### src/rtl/mem_pkg.sv
// mem_pkg: shared size codes, FSM encoding and alignment helper for the data memory path
package mem_pkg;
  localparam int WORD_BYTES = 4;
  localparam logic [1:0] SZ_BYTE = 2'b00;
  localparam logic [1:0] SZ_HALF = 2'b01;
  localparam logic [1:0] SZ_WORD = 2'b10;
  typedef enum logic [1:0] {ST_IDLE, ST_LD, ST_RD, ST_WR} state_t;
  function automatic logic misaligned(input logic [1:0] size, input logic [1:0] lo);
    return size == SZ_HALF ? lo[0] : size == SZ_WORD ? |lo : size != SZ_BYTE;
  endfunction
endpackage

### src/rtl/byte_lane_unit.sv
// byte_lane_unit: little-endian lane extraction/extension for loads and lane merge for stores
module byte_lane_unit
  import mem_pkg::*;
(
  input  logic [8*WORD_BYTES-1:0] ld_word,
  input  logic [1:0]              lane,
  input  logic [1:0]              size,
  input  logic                    sign,
  output logic [8*WORD_BYTES-1:0] ld_data,
  input  logic [8*WORD_BYTES-1:0] st_old,
  input  logic [8*WORD_BYTES-1:0] st_new,
  output logic [8*WORD_BYTES-1:0] st_word
);
  logic [4:0]  bsh;
  logic [4:0]  hsh;
  logic [7:0]  b;
  logic [15:0] h;
  logic [31:0] mask;
  logic [31:0] data;
  // byte shift places lane k at bit 8k; halfwords only ever sit at bit 0 or 16
  always_comb begin
    bsh = {lane, 3'b000};
    hsh = {lane[1], 4'b0000};
    b = 8'(ld_word >> bsh);
    h = lane[1] ? ld_word[31:16] : ld_word[15:0];
    ld_data = size == SZ_BYTE ? {{24{sign & b[7]}}, b} : size == SZ_HALF ? {{16{sign & h[15]}}, h} : ld_word;
    mask = size == SZ_BYTE ? 32'h0000_00ff << bsh : 32'h0000_ffff << hsh;
    data = size == SZ_BYTE ? {24'b0, st_new[7:0]} << bsh : {16'b0, st_new[15:0]} << hsh;
    st_word = size == SZ_WORD ? st_new : (st_old & ~mask) | (data & mask);
  end
endmodule

### src/rtl/data_mem_ctrl.sv
// data_mem_ctrl: load/store sequencer with read-modify-write for sub-word stores to a word RAM
module data_mem_ctrl
  import mem_pkg::*;
#(
  parameter int DATA_WIDTH = 32,
  parameter int ADDR_WIDTH = 6
) (
  input  logic                  i_clk,
  input  logic                  i_rst_n,
  input  logic                  i_req,
  input  logic                  i_we,
  input  logic [1:0]            i_size,
  input  logic                  i_sign,
  input  logic [ADDR_WIDTH+1:0] i_addr,
  input  logic [DATA_WIDTH-1:0] i_wdata,
  output logic [DATA_WIDTH-1:0] o_rdata,
  output logic                  o_done,
  output logic                  o_misalign,
  output logic                  o_busy,
  output logic [ADDR_WIDTH-1:0] o_ram_addr,
  output logic [DATA_WIDTH-1:0] o_ram_wdata,
  output logic                  o_ram_we,
  input  logic [DATA_WIDTH-1:0] i_ram_rdata
);
  state_t                state, state_d;
  logic                  we_q, sign_q;
  logic [1:0]            size_q;
  logic [ADDR_WIDTH+1:0] addr_q;
  logic [DATA_WIDTH-1:0] wdata_q, merge_q, ld_data, st_word;
  logic                  acc, bad;
  byte_lane_unit u_lane (
    .ld_word(i_ram_rdata),
    .lane   (addr_q[1:0]),
    .size   (size_q),
    .sign   (sign_q),
    .ld_data(ld_data),
    .st_old (merge_q),
    .st_new (wdata_q),
    .st_word(st_word)
  );
  // next state: aligned requests leave IDLE, RD always feeds WR, LD/WR return to IDLE
  always_comb begin
    acc = state == ST_IDLE && i_req;
    bad = misaligned(i_size, i_addr[1:0]);
    state_d = acc && !bad ? (!i_we ? ST_LD : i_size == SZ_WORD ? ST_WR : ST_RD) : state == ST_RD ? ST_WR : ST_IDLE;
  end
  // state register; reset abandons any store in flight
  always_ff @(posedge i_clk or negedge i_rst_n)
    if (!i_rst_n) state <= ST_IDLE;
    else state <= state_d;
  // request latches, merge register and registered completion outputs
  always_ff @(posedge i_clk or negedge i_rst_n)
    if (!i_rst_n) begin
      we_q <= 1'b0;
      sign_q <= 1'b0;
      size_q <= 2'b00;
      addr_q <= '0;
      wdata_q <= '0;
      merge_q <= '0;
      o_rdata <= '0;
      o_done <= 1'b0;
      o_misalign <= 1'b0;
    end else begin
      o_done <= (acc && bad) || state == ST_LD || state == ST_WR;
      o_misalign <= acc && bad;
      if (acc) begin
        we_q <= i_we;
        sign_q <= i_sign;
        size_q <= i_size;
        addr_q <= i_addr;
        wdata_q <= i_wdata;
      end
      if (state == ST_LD) o_rdata <= ld_data;
      if (state == ST_RD) merge_q <= i_ram_rdata;
    end
  // RAM side is decoded straight from state and latches
  always_comb begin
    o_busy = state != ST_IDLE;
    o_ram_we = state == ST_WR && we_q;
    o_ram_addr = addr_q[ADDR_WIDTH+1:2];
    o_ram_wdata = st_word;
  end
endmodule

### config.mk
export PLATFORM = ihp-sg13g2
export DESIGN_NAME = data_mem_ctrl
export DESIGN_NICKNAME = d
export VERILOG_FILES = /design/src/rtl/mem_pkg.sv /design/src/rtl/byte_lane_unit.sv /design/src/rtl/data_mem_ctrl.sv
export SDC_FILE = /design/constraint.sdc
export NUM_CORES = 1
export LEC_CHECK = 0
export BUFFER_PORTS_ARGS = -buffer_cell sg13g2_buf_2
export CORE_MARGIN = 22
export CORE_UTILIZATION = 50
export CTS_BUF_LIST = sg13g2_buf_8
export CTS_CLUSTER_SIZE = 5
export DETAILED_ROUTE_END_ITERATION = 7
export PLACE_DENSITY_LB_ADDON = 0.3
export SLEW_MARGIN = 40
export SYNTH_ARGS = -nofsm -noshare
export SYNTH_HDL_FRONTEND = slang
export SYNTH_SLANG_ARGS = --single-unit
### constraint.sdc
create_clock -name i_clk -period 0.95 [get_ports i_clk]
set_clock_uncertainty 0.05 [all_clocks]
set_input_delay 0.0475 -clock i_clk [delete_from_list [all_inputs] [get_ports i_clk]]
set_output_delay 0.0475 -clock i_clk [all_outputs]
set_load 0.01 [all_outputs]
==> flow_metrics.tcl, run 1 <==
set metrics [dict create \
    grt_pass1_vias 5770 \
    synthCells 559 \
    worst_path_max_delay_cell "dfrbpq_2" \
    ys_seq_area_share_pct 49.2 \
    ys_types 26 \
    setup_ws_ns -0.342 \
    max_stage_delay_ns 0.23 \
    critical_path.cell_chain "buf_8 -> nor2b_2 -> buf_8 -> a221oi_1 -> nor3_1 -> nand2b_1 -> buf_2" \
    cp.arrival_ns 1.19 \
    tns_ns -17.01 \
    path_delay_family "simple AND/OR/NAND/NOR gates" \
    cp-start-kind "flip-flop" \
    numCtsBuffers 17 \
    place_congestion 0.557 \
    root_buffer "buf_8" \
    synth_ff_type "dfrbpq_1" \
    clk_pin_slew_ns 0.03 \
    path_class "flip-flop to output port" \
    synth.area.top_cells "dfrbpq_1, mux2_1, a221oi_1" \
    postSynthAreaPerCell_um2 19.9 \
    finish.utilization_pct 70.7 \
    port_buffers 152 \
    seq_area_mm2 0.00550 \
    grt_pass1_wl_mm 43.3 \
    yosysWarnings 1 \
    drc 0 \
    cpMostUsedCell "buf_8" \
    outcome "finished with violations" \
    violations "fanout limit, setup timing" \
    grt.overflow.total 0 \
    power_density_mw_per_mm2 1680 \
    first_iter_violations 371 \
    antenna_found_initial 0 \
    drtAntennaViolNets 0 \
    taps 0 \
    grt_max_degree 17 \
    worstMarginPinSlew_ns 0.231 \
    htree_levels 4 \
    finalMaxSlewViolations 0 \
    nets 963 \
    die_h_um 193 \
    worstPathMaxFanout 8 \
    post-route-period-util_pct 136 \
    drive_gt1_share_pct 33.0 \
    clock_path_buffers 2 \
    dpl.cell_count 774 \
    max_freq_mhz 774 \
    vias_per_cell 6.43 \
    multi_input_area_mm2 0.00486 \
    first_pass_iters 5 \
    wl_mm 30.3 \
    via_count 5674 \
    synth.net_count 638 \
    synth_top_area_share_pct 49.2 \
    leakagePower_nw 562 \
    area_growth_pct 39.2 \
    rows 39 \
    fill_cells 921 \
    drv_fanout 1 \
    critPathCaptureType "output port" \
    io_pins 153 \
    grtUsageTotal_pct 10.6 \
    fin_crit_ns 1.29 \
    rsz0062_at_grt "yes" \
    required_ns 0.85 \
    path_buf_inv 3 \
    final_cells 882 \
    clk_latency_ns 0.24 \
    diodes 0 \
    dp_hpwl_mm 22.4 \
    wl_per_cell_um 34.4 \
    power.total_mw 26.1 \
    synth-seq-cells 112 \
    initial_utilization_pct 50.8 \
    peakVddDrop_mv 17.6 \
    die-area_mm2 0.0374 \
    core_mm2 0.0219 \
    max_cap_viol_count 0 \
    cts.sinks 112 \
    die_w_um 193 \
    cts_tree "done" \
    yosysTopAreaCell "dfrbpq_1" \
    hold_viol 0 \
    max_slew_margin_pct 90.8 \
    synth_area_mm2 0.0111 \
    finalSetupViolCount 110 \
    hp-class "input port to flip-flop" \
    whs_ns 0.0111 \
]
## area by class of cell
type                       instances  share of cell area (%)
sequential                       112                    35.4
multi-input combinational        377                    31.3
timing repair buffer             364                    30.2
clock buffer                      17                    2.58
inverter                          12                   0.503
## final timing paths
path,endpoint,cells after the start,startpoint,slack (ns)
max in group asynchronous,wdata_q[20],3,i_rst_n,0.46
setup / recovery,o_ram_wdata[14],7,addr_q[0],-0.34
hold reg to reg,o_rdata[14],2,o_rdata[14],0.26
min in group asynchronous,merge_q[24],1,i_rst_n,0.05
setup reg to reg,o_rdata[27],7,size_q[0],-0.24
hold / removal,size_q[0],2,i_size[0],0.01
## cells in the mapped netlist (7+ instances only)
cell / instances
a21oi_1: 29
nor2b_1: 38
nor2_1: 52
nand2b_1: 11
nand2_1: 18
mux2_1: 122
buf_4: 13
inv_1: 9
a22oi_1: 22
nor3_1: 9
a21o_1: 10
nand3_1: 8
dfrbpq_1: 112
buf_2: 18
a221oi_1: 40
buf_8: 7
buf_1: 16
## flip-flops by register name, indices dropped and copies added, names as in the netlist
register and count:
size_q 2, sign_q 1, merge_q 32, addr_q 8
we_q 1, o_done 1, o_misalign 1, wdata_q 32
state 2, o_rdata 32
## metrics by stage
stage,setup slack (ns),cell area [um2]
floorplan,-0.0514,11200
global placement,-0.122,13100
detailed placement,-0.176,13100
CTS,-0.311,15000
global route,-0.414,15500
finish,-0.342,15500
## where the power goes
group / switching [mW] / internal [mW]
clock network: 1.11 / 1.31
logic: 5.46 / 7.33
registers: 1.20 / 9.67
total: 7.77 / 18.3
## routing by layer
layer / up-vias / routed length [um] / global-route usage [%]
Metal5: - / 27 / 0
Metal1: 2753 / - / -
Metal3: 260 / 12700 / 15.8
Metal2: 2659 / 16100 / 27.4
Metal4: 2 / 1470 / 0.537
## kinds of logic after synthesis
kind of cell | synth area share (%)
flops | 49.2
compound gates | 11.3
mux | 20.5
buf+inv | 7.94
simple gates | 10.9
## cell usage in the layout (no fill, tap or decap), drive strengths merged
cell           n
buf          313
mux2         122
dfrbpq       112
dlygate4sd3   68
nor2          52
a221oi        40
nor2b         40
a21oi         29
a22oi         22
nand2         18
inv           12
nand2b        11
a21o          10
nor3          10
nand3          8
o21ai          6
or2            4
mux4           2
and3           2
and2           1
## repair_timing
item                       4_1_cts  5_1_grt
setup endpoints to repair      115      121
setup buffers                   17       12
pin swaps                       16       31
hold buffers                    65        3
hold endpoints to repair        74        3
resized for setup               55       48
(Power assumes the default switching activity.)
==> run 2, diff against run 1 <==
--- a/config.mk
+++ b/config.mk
@@ -7,7 +7,7 @@
 export LEC_CHECK = 0
 export BUFFER_PORTS_ARGS = -buffer_cell sg13g2_buf_2
 export CORE_MARGIN = 22
-export CORE_UTILIZATION = 50
+export CORE_UTILIZATION = 30
 export CTS_BUF_LIST = sg13g2_buf_8
 export CTS_CLUSTER_SIZE = 5
 export DETAILED_ROUTE_END_ITERATION = 7
==> run 2 against run 1 <==
- the run still ends with fanout limit, setup timing unresolved
- final cell count up 1.9%
- sequential share of layout area decreased by 0.12 points
- routed wire length is 1.6% higher
- global-route usage is 3.4 points lower
- critical path type unchanged
==> flow_metrics.tcl, run 2 (synthesis gave the netlist of run 1 again) <==
set metrics [dict create \
    critPathCaptureType "output port" \
    wl_metal4_um 775 \
    first_iter_violations 241 \
    area_growth_pct 39.7 \
    die_h_um 237 \
    core_mm2 0.0364 \
    postPlaceCellArea_mm2 0.0132 \
    power.total_mw 26.0 \
    clock_path_buffers 2 \
    cp-start-kind "flip-flop" \
    leakagePower_nw 1440 \
    rows 50 \
    whs_ns 0.0183 \
    drive_gt1_share_pct 31.9 \
    taps 0 \
    io_pins 153 \
    tns_ns -17.17 \
    dpl.cell_count 787 \
    die-area_mm2 0.0561 \
    power_density_mw_per_mm2 1670 \
    htree_levels 4 \
    finalMaxSlewViolations 0 \
    worstPathMaxFanout 8 \
    grt_pass1_vias 5704 \
    grt_max_degree 17 \
    port_buffers 152 \
    max_slew_margin_pct 91.9 \
    most-common-layout-cells "buf_2, mux2_1, dfrbpq_1, buf_1, dlygate4sd3_1" \
    grt.overflow.total 0 \
    worstMarginPinSlew_ns 0.203 \
    drv_fanout 1 \
    diodes 0 \
    max_freq_mhz 794 \
    peakVddDrop_mv 17.9 \
    numCtsBuffers 17 \
    first_pass_iters 4 \
    wl_mm 30.8 \
    largestRegisters "merge_q: 32 flops, o_rdata: 32 flops, wdata_q: 32 flops" \
    final_cells 899 \
    setup_ws_ns -0.309 \
    cp.arrival_ns 1.16 \
    wirelength_metal2_mm 15.9 \
    wl_per_cell_um 34.2 \
    wl_metal3_mm 14.1 \
    cts_tree "done" \
    outcome "finished with violations" \
    dp_slack_ns -0.193 \
    required_ns 0.85 \
    violations "fanout limit, setup timing" \
    drtAntennaViolNets 0 \
    via_count 5392 \
    max_cap_viol_count 0 \
    grt_pass1_wl_mm 43.9 \
    clk_latency_ns 0.23 \
    root_buffer "buf_8" \
    final_common_cell "buf_2" \
    antenna_found_initial 0 \
    hp-class "input port to flip-flop" \
    initial_utilization_pct 30.6 \
    finish.utilization_pct 42.8 \
    final_area_mm2 0.0156 \
    fin_crit_ns 1.26 \
    finalSetupViolCount 108 \
    nets 980 \
    die_w_um 237 \
    post-route-period-util_pct 133 \
    hold_viol 0 \
    dp_hpwl_mm 24.0 \
    cts.sinks 112 \
    clk_pin_slew_ns 0.04 \
    vias_per_cell 6.00 \
    drc 0 \
    rsz0062_at_grt "yes" \
    place_congestion 0.548 \
    grtUsageTotal_pct 7.17 \
    path_class "flip-flop to output port" \
]
run 2: cell count changes in the layout (fill, tap and decap cells not counted), moves of 2 or more:
cell      previous run  this run
nand2b_2             1         3
buf_4                5         7
nor2_2               2        10
buf_1               53        80
a21oi_1             19        26
nor2_1              50        42
nand2b_1            10         8
buf_2              187       181
a21oi_2             10         3
buf_8               58        53
run 2: report_power, final:
| part | internal (mW) | switching (mW) |
|---|---|---|
| logic | 7.34 | 5.38 |
| clock network | 1.31 | 1.11 |
| registers | 9.67 | 1.18 |
| total | 18.3 | 7.67 |
run 2: routing by layer:
metal   GRT usage (%)  part of all wire (%)  vias to the layer above
Metal3           11.8                    46                      125
Metal2           17.3                    52                     2488
Metal1              -                     -                     2779
Metal4          0.174                   2.5                        0
Metal5              0                     0                        -
run 2: path summary, 6_finish.rpt:
| check | startpoint | end | slack [ns] | cells after the start |
|---|---|---|---|---|
| worst min-delay path | i_ram_rdata[25] | merge_q[25] | 0.02 | 2 |
| worst max register to register | size_q[0] | o_rdata[23] | -0.29 | 8 |
| worst max-delay path | addr_q[0] | o_ram_wdata[7] | -0.31 | 6 |
| max in group asynchronous | i_rst_n | merge_q[2] | 0.45 | 3 |
| worst min register to register | o_rdata[1] | o_rdata[1] | 0.25 | 2 |
| min in group asynchronous | i_rst_n | wdata_q[27] | 0.18 | 2 |
run 2: repair_timing:
item                                    in CTS  in global routing
endpoints found under the hold margin       72                  1
endpoints found under the setup margin     111                130
cloned                                       0                  0
setup buffers                               20                 11
gates resized for setup                     70                 34
hold buffers                                66                  1
pin swaps                                   22                 22
run 2: final cells by class:
cell class | instances | area (um2)
fillers | 2152 | 20800
flip-flops and latches | 112 | 5500
multi-input cells | 377 | 4860
repair buffers | 381 | 4720
clock buffers | 17 | 401
inverters | 12 | 85.3
run 2: worst max-delay path, cell delays in order, from the launching register on:
cell and delay [ns]:
dfrbpq_2 0.21, nor2b_2 0.10, buf_1 0.08, o21ai_1 0.10, buf_4 0.15, mux2_1 0.19
buf_2 0.10
==> run 3, diff against run 2 <==
--- a/config.mk
+++ b/config.mk
@@ -7,10 +7,11 @@
 export LEC_CHECK = 0
 export BUFFER_PORTS_ARGS = -buffer_cell sg13g2_buf_2
 export CORE_MARGIN = 22
-export CORE_UTILIZATION = 30
+export CORE_UTILIZATION = 51
 export CTS_BUF_LIST = sg13g2_buf_8
 export CTS_CLUSTER_SIZE = 5
 export DETAILED_ROUTE_END_ITERATION = 7
+export GPL_TIMING_DRIVEN = 1
 export PLACE_DENSITY_LB_ADDON = 0.3
 export SLEW_MARGIN = 40
 export SYNTH_ARGS = -nofsm -noshare
==> run 3 against run 2 <==
- worst setup slack worse by 0.11 ns
- non-clock buffer count is 21 lower
- via count is 6.3% higher
- combinational power hardly changed
- critical path type unchanged
- the flow still finishes with violations (fanout limit, setup timing)
- global-route usage is 3.2 points higher
- routed wire length is 2.2% lower
- sequential cell count stayed put
- critical endpoint is now o_ram_wdata[30]
- clock-buffer cell count stayed put
- die area is 34% lower
- final area is 0.68% lower
- clock power hardly changed
- worst hold slack worse by 0.0058 ns
==> flow_metrics.tcl, run 3 (synthesis gave the netlist of run 1 again) <==
set metrics [dict create \
    grt-busiest-layer "Metal2" \
    metal3_usage_pct 15.7 \
    io_pins 153 \
    grt_max_degree 17 \
    core_mm2 0.0212 \
    root_buffer "buf_8" \
    post-route-period-util_pct 144 \
    finalSetupViolCount 108 \
    worst_path_max_delay_cell "dfrbpq_2" \
    wl_per_cell_um 34.3 \
    initial_utilization_pct 52.7 \
    htree_levels 4 \
    die_w_um 192 \
    final_common_cell "buf_2" \
    path_buf_inv 3 \
    metal4_usage_pct 0.196 \
    via_count 5729 \
    port_buffers 152 \
    largestRegisters "merge_q: 32 flops, o_rdata: 32 flops, wdata_q: 32 flops" \
    diodes 0 \
    taps 0 \
    max_stage_delay_ns 0.21 \
    clock_path_buffers 2 \
    fill_cells 852 \
    first_pass_iters 4 \
    tns_ns -17.43 \
    max_slew_margin_pct 89.7 \
    dp_slack_ns -0.189 \
    grt_pass1_wl_mm 42.7 \
    grt_pass1_vias 5727 \
    power_density_mw_per_mm2 1700 \
    setup_ws_ns -0.420 \
    cts.sinks 112 \
    wl_mm 30.1 \
    numCtsBuffers 17 \
    cts_tree "done" \
    drv_fanout 1 \
    wl_metal3_mm 12.7 \
    drive_gt1_share_pct 31.5 \
    cpMostUsedCell "buf_2" \
    die-area_mm2 0.0368 \
    finalMaxSlewViolations 0 \
    grt_util_metal2_pct 27.1 \
    max_cap_viol_count 0 \
    vias_per_cell 6.53 \
    clk_pin_slew_ns 0.04 \
    nets 959 \
    grt.overflow.total 0 \
    wirelength_metal2_mm 15.3 \
    clk_latency_ns 0.23 \
    dp_hpwl_mm 22.0 \
    path_class "flip-flop to output port" \
    path_delay_family "buffers and inverters" \
    most-common-layout-cells "buf_2, mux2_1, dfrbpq_1, buf_8, dlygate4sd3_1" \
    fin_crit_ns 1.37 \
    drc 0 \
    first_iter_violations 402 \
    critPathCaptureType "output port" \
    required_ns 0.85 \
    peakVddDrop_mv 23.0 \
    final_cells 878 \
    antenna_found_initial 0 \
    violations "fanout limit, setup timing" \
    rsz0062_at_grt "yes" \
    dpl.cell_count 775 \
    r2r_slack_ns -0.22 \
    worstPathMaxFanout 8 \
    leakagePower_nw 521 \
    area_growth_pct 38.7 \
    hold_viol 0 \
    critical_path.cell_chain "buf_1 -> or2_1 -> o21ai_1 -> buf_2 -> a221oi_1 -> nor2_1 -> buf_2" \
    max_freq_mhz 730 \
    whs_ns 0.0125 \
    die_h_um 192 \
    hp-class "input port to flip-flop" \
    outcome "finished with violations" \
    wl_metal4_mm 2.01 \
    place_congestion 0.557 \
    cp-start-kind "flip-flop" \
    worstMarginPinSlew_ns 0.258 \
    drtAntennaViolNets 0 \
    rows 38 \
    cp.arrival_ns 1.27 \
    finish.utilization_pct 73.1 \
    grtUsageTotal_pct 10.4 \
]
run 3: worst register-to-register path, delay by kind of cell, from the launching register on:
| family | cells | stage delay, ns |
|---|---|---|
| DFF | 1 | 0.21 |
| buffers and inverters | 2 | 0.22 |
| AOI/OAI and AO/OA | 2 | 0.17 |
| and+or+nand+nor | 1 | 0.22 |
| muxes | 1 | 0.16 |
run 3: repair_timing:
| action | CTS | global route |
|---|---|---|
| setup buffers | 16 | 10 |
| hold buffers | 65 | 0 |
| setup endpoints to repair | 99 | 140 |
| hold endpoints to repair | 71 | 0 |
| pin swaps | 20 | 21 |
| resized for setup | 69 | 26 |
run 3: per-layer routing:
metal   vias to the layer above  part of all wire, %
Metal1                     2744                    -
Metal2                     2666                   51
Metal3                      310                   42
Metal4                        9                  6.7
Metal5                        -                 0.32
run 3: where the power goes:
part | switching [mW] | internal, mW | total [mW]
Sequential | 1.20 | 9.67 | 10.9
Combinational | 5.50 | 7.46 | 13.0
Clock | 1.13 | 1.31 | 2.43
run 3: worst paths after layout:
| check | depth (start not counted) | to | startpoint |
|---|---|---|---|
| worst max-delay path | 7 | o_ram_wdata[30] | size_q[0] |
| worst min-delay path | 2 | merge_q[14] | i_ram_rdata[14] |
| worst max register to register | 6 | o_rdata[31] | addr_q[1] |
| worst min register to register | 2 | o_rdata[10] | o_rdata[10] |
| max in group asynchronous | 2 | o_rdata[10] | i_rst_n |
| min in group asynchronous | 2 | wdata_q[13] | i_rst_n |
run 3: stage by stage:
| stage | power [mW] | cell area, um2 |
|---|---|---|
| global route | 27.4 | 15500 |
| CTS | 25.5 | 15200 |
| global placement | 21.3 | 13100 |
| finish | 26.3 | 15500 |
| floorplan | 17.5 | 11200 |
| detailed placement | 21.6 | 13100 |
run 3: final cells by class:
cell class	instances	area, um2	area share [%]
clock buffer	17	401	2.59
inverter	12	81.6	0.528
timing repair buffer	360	4650	30.1
multi-input combinational	377	4830	31.3
sequential	112	5500	35.6
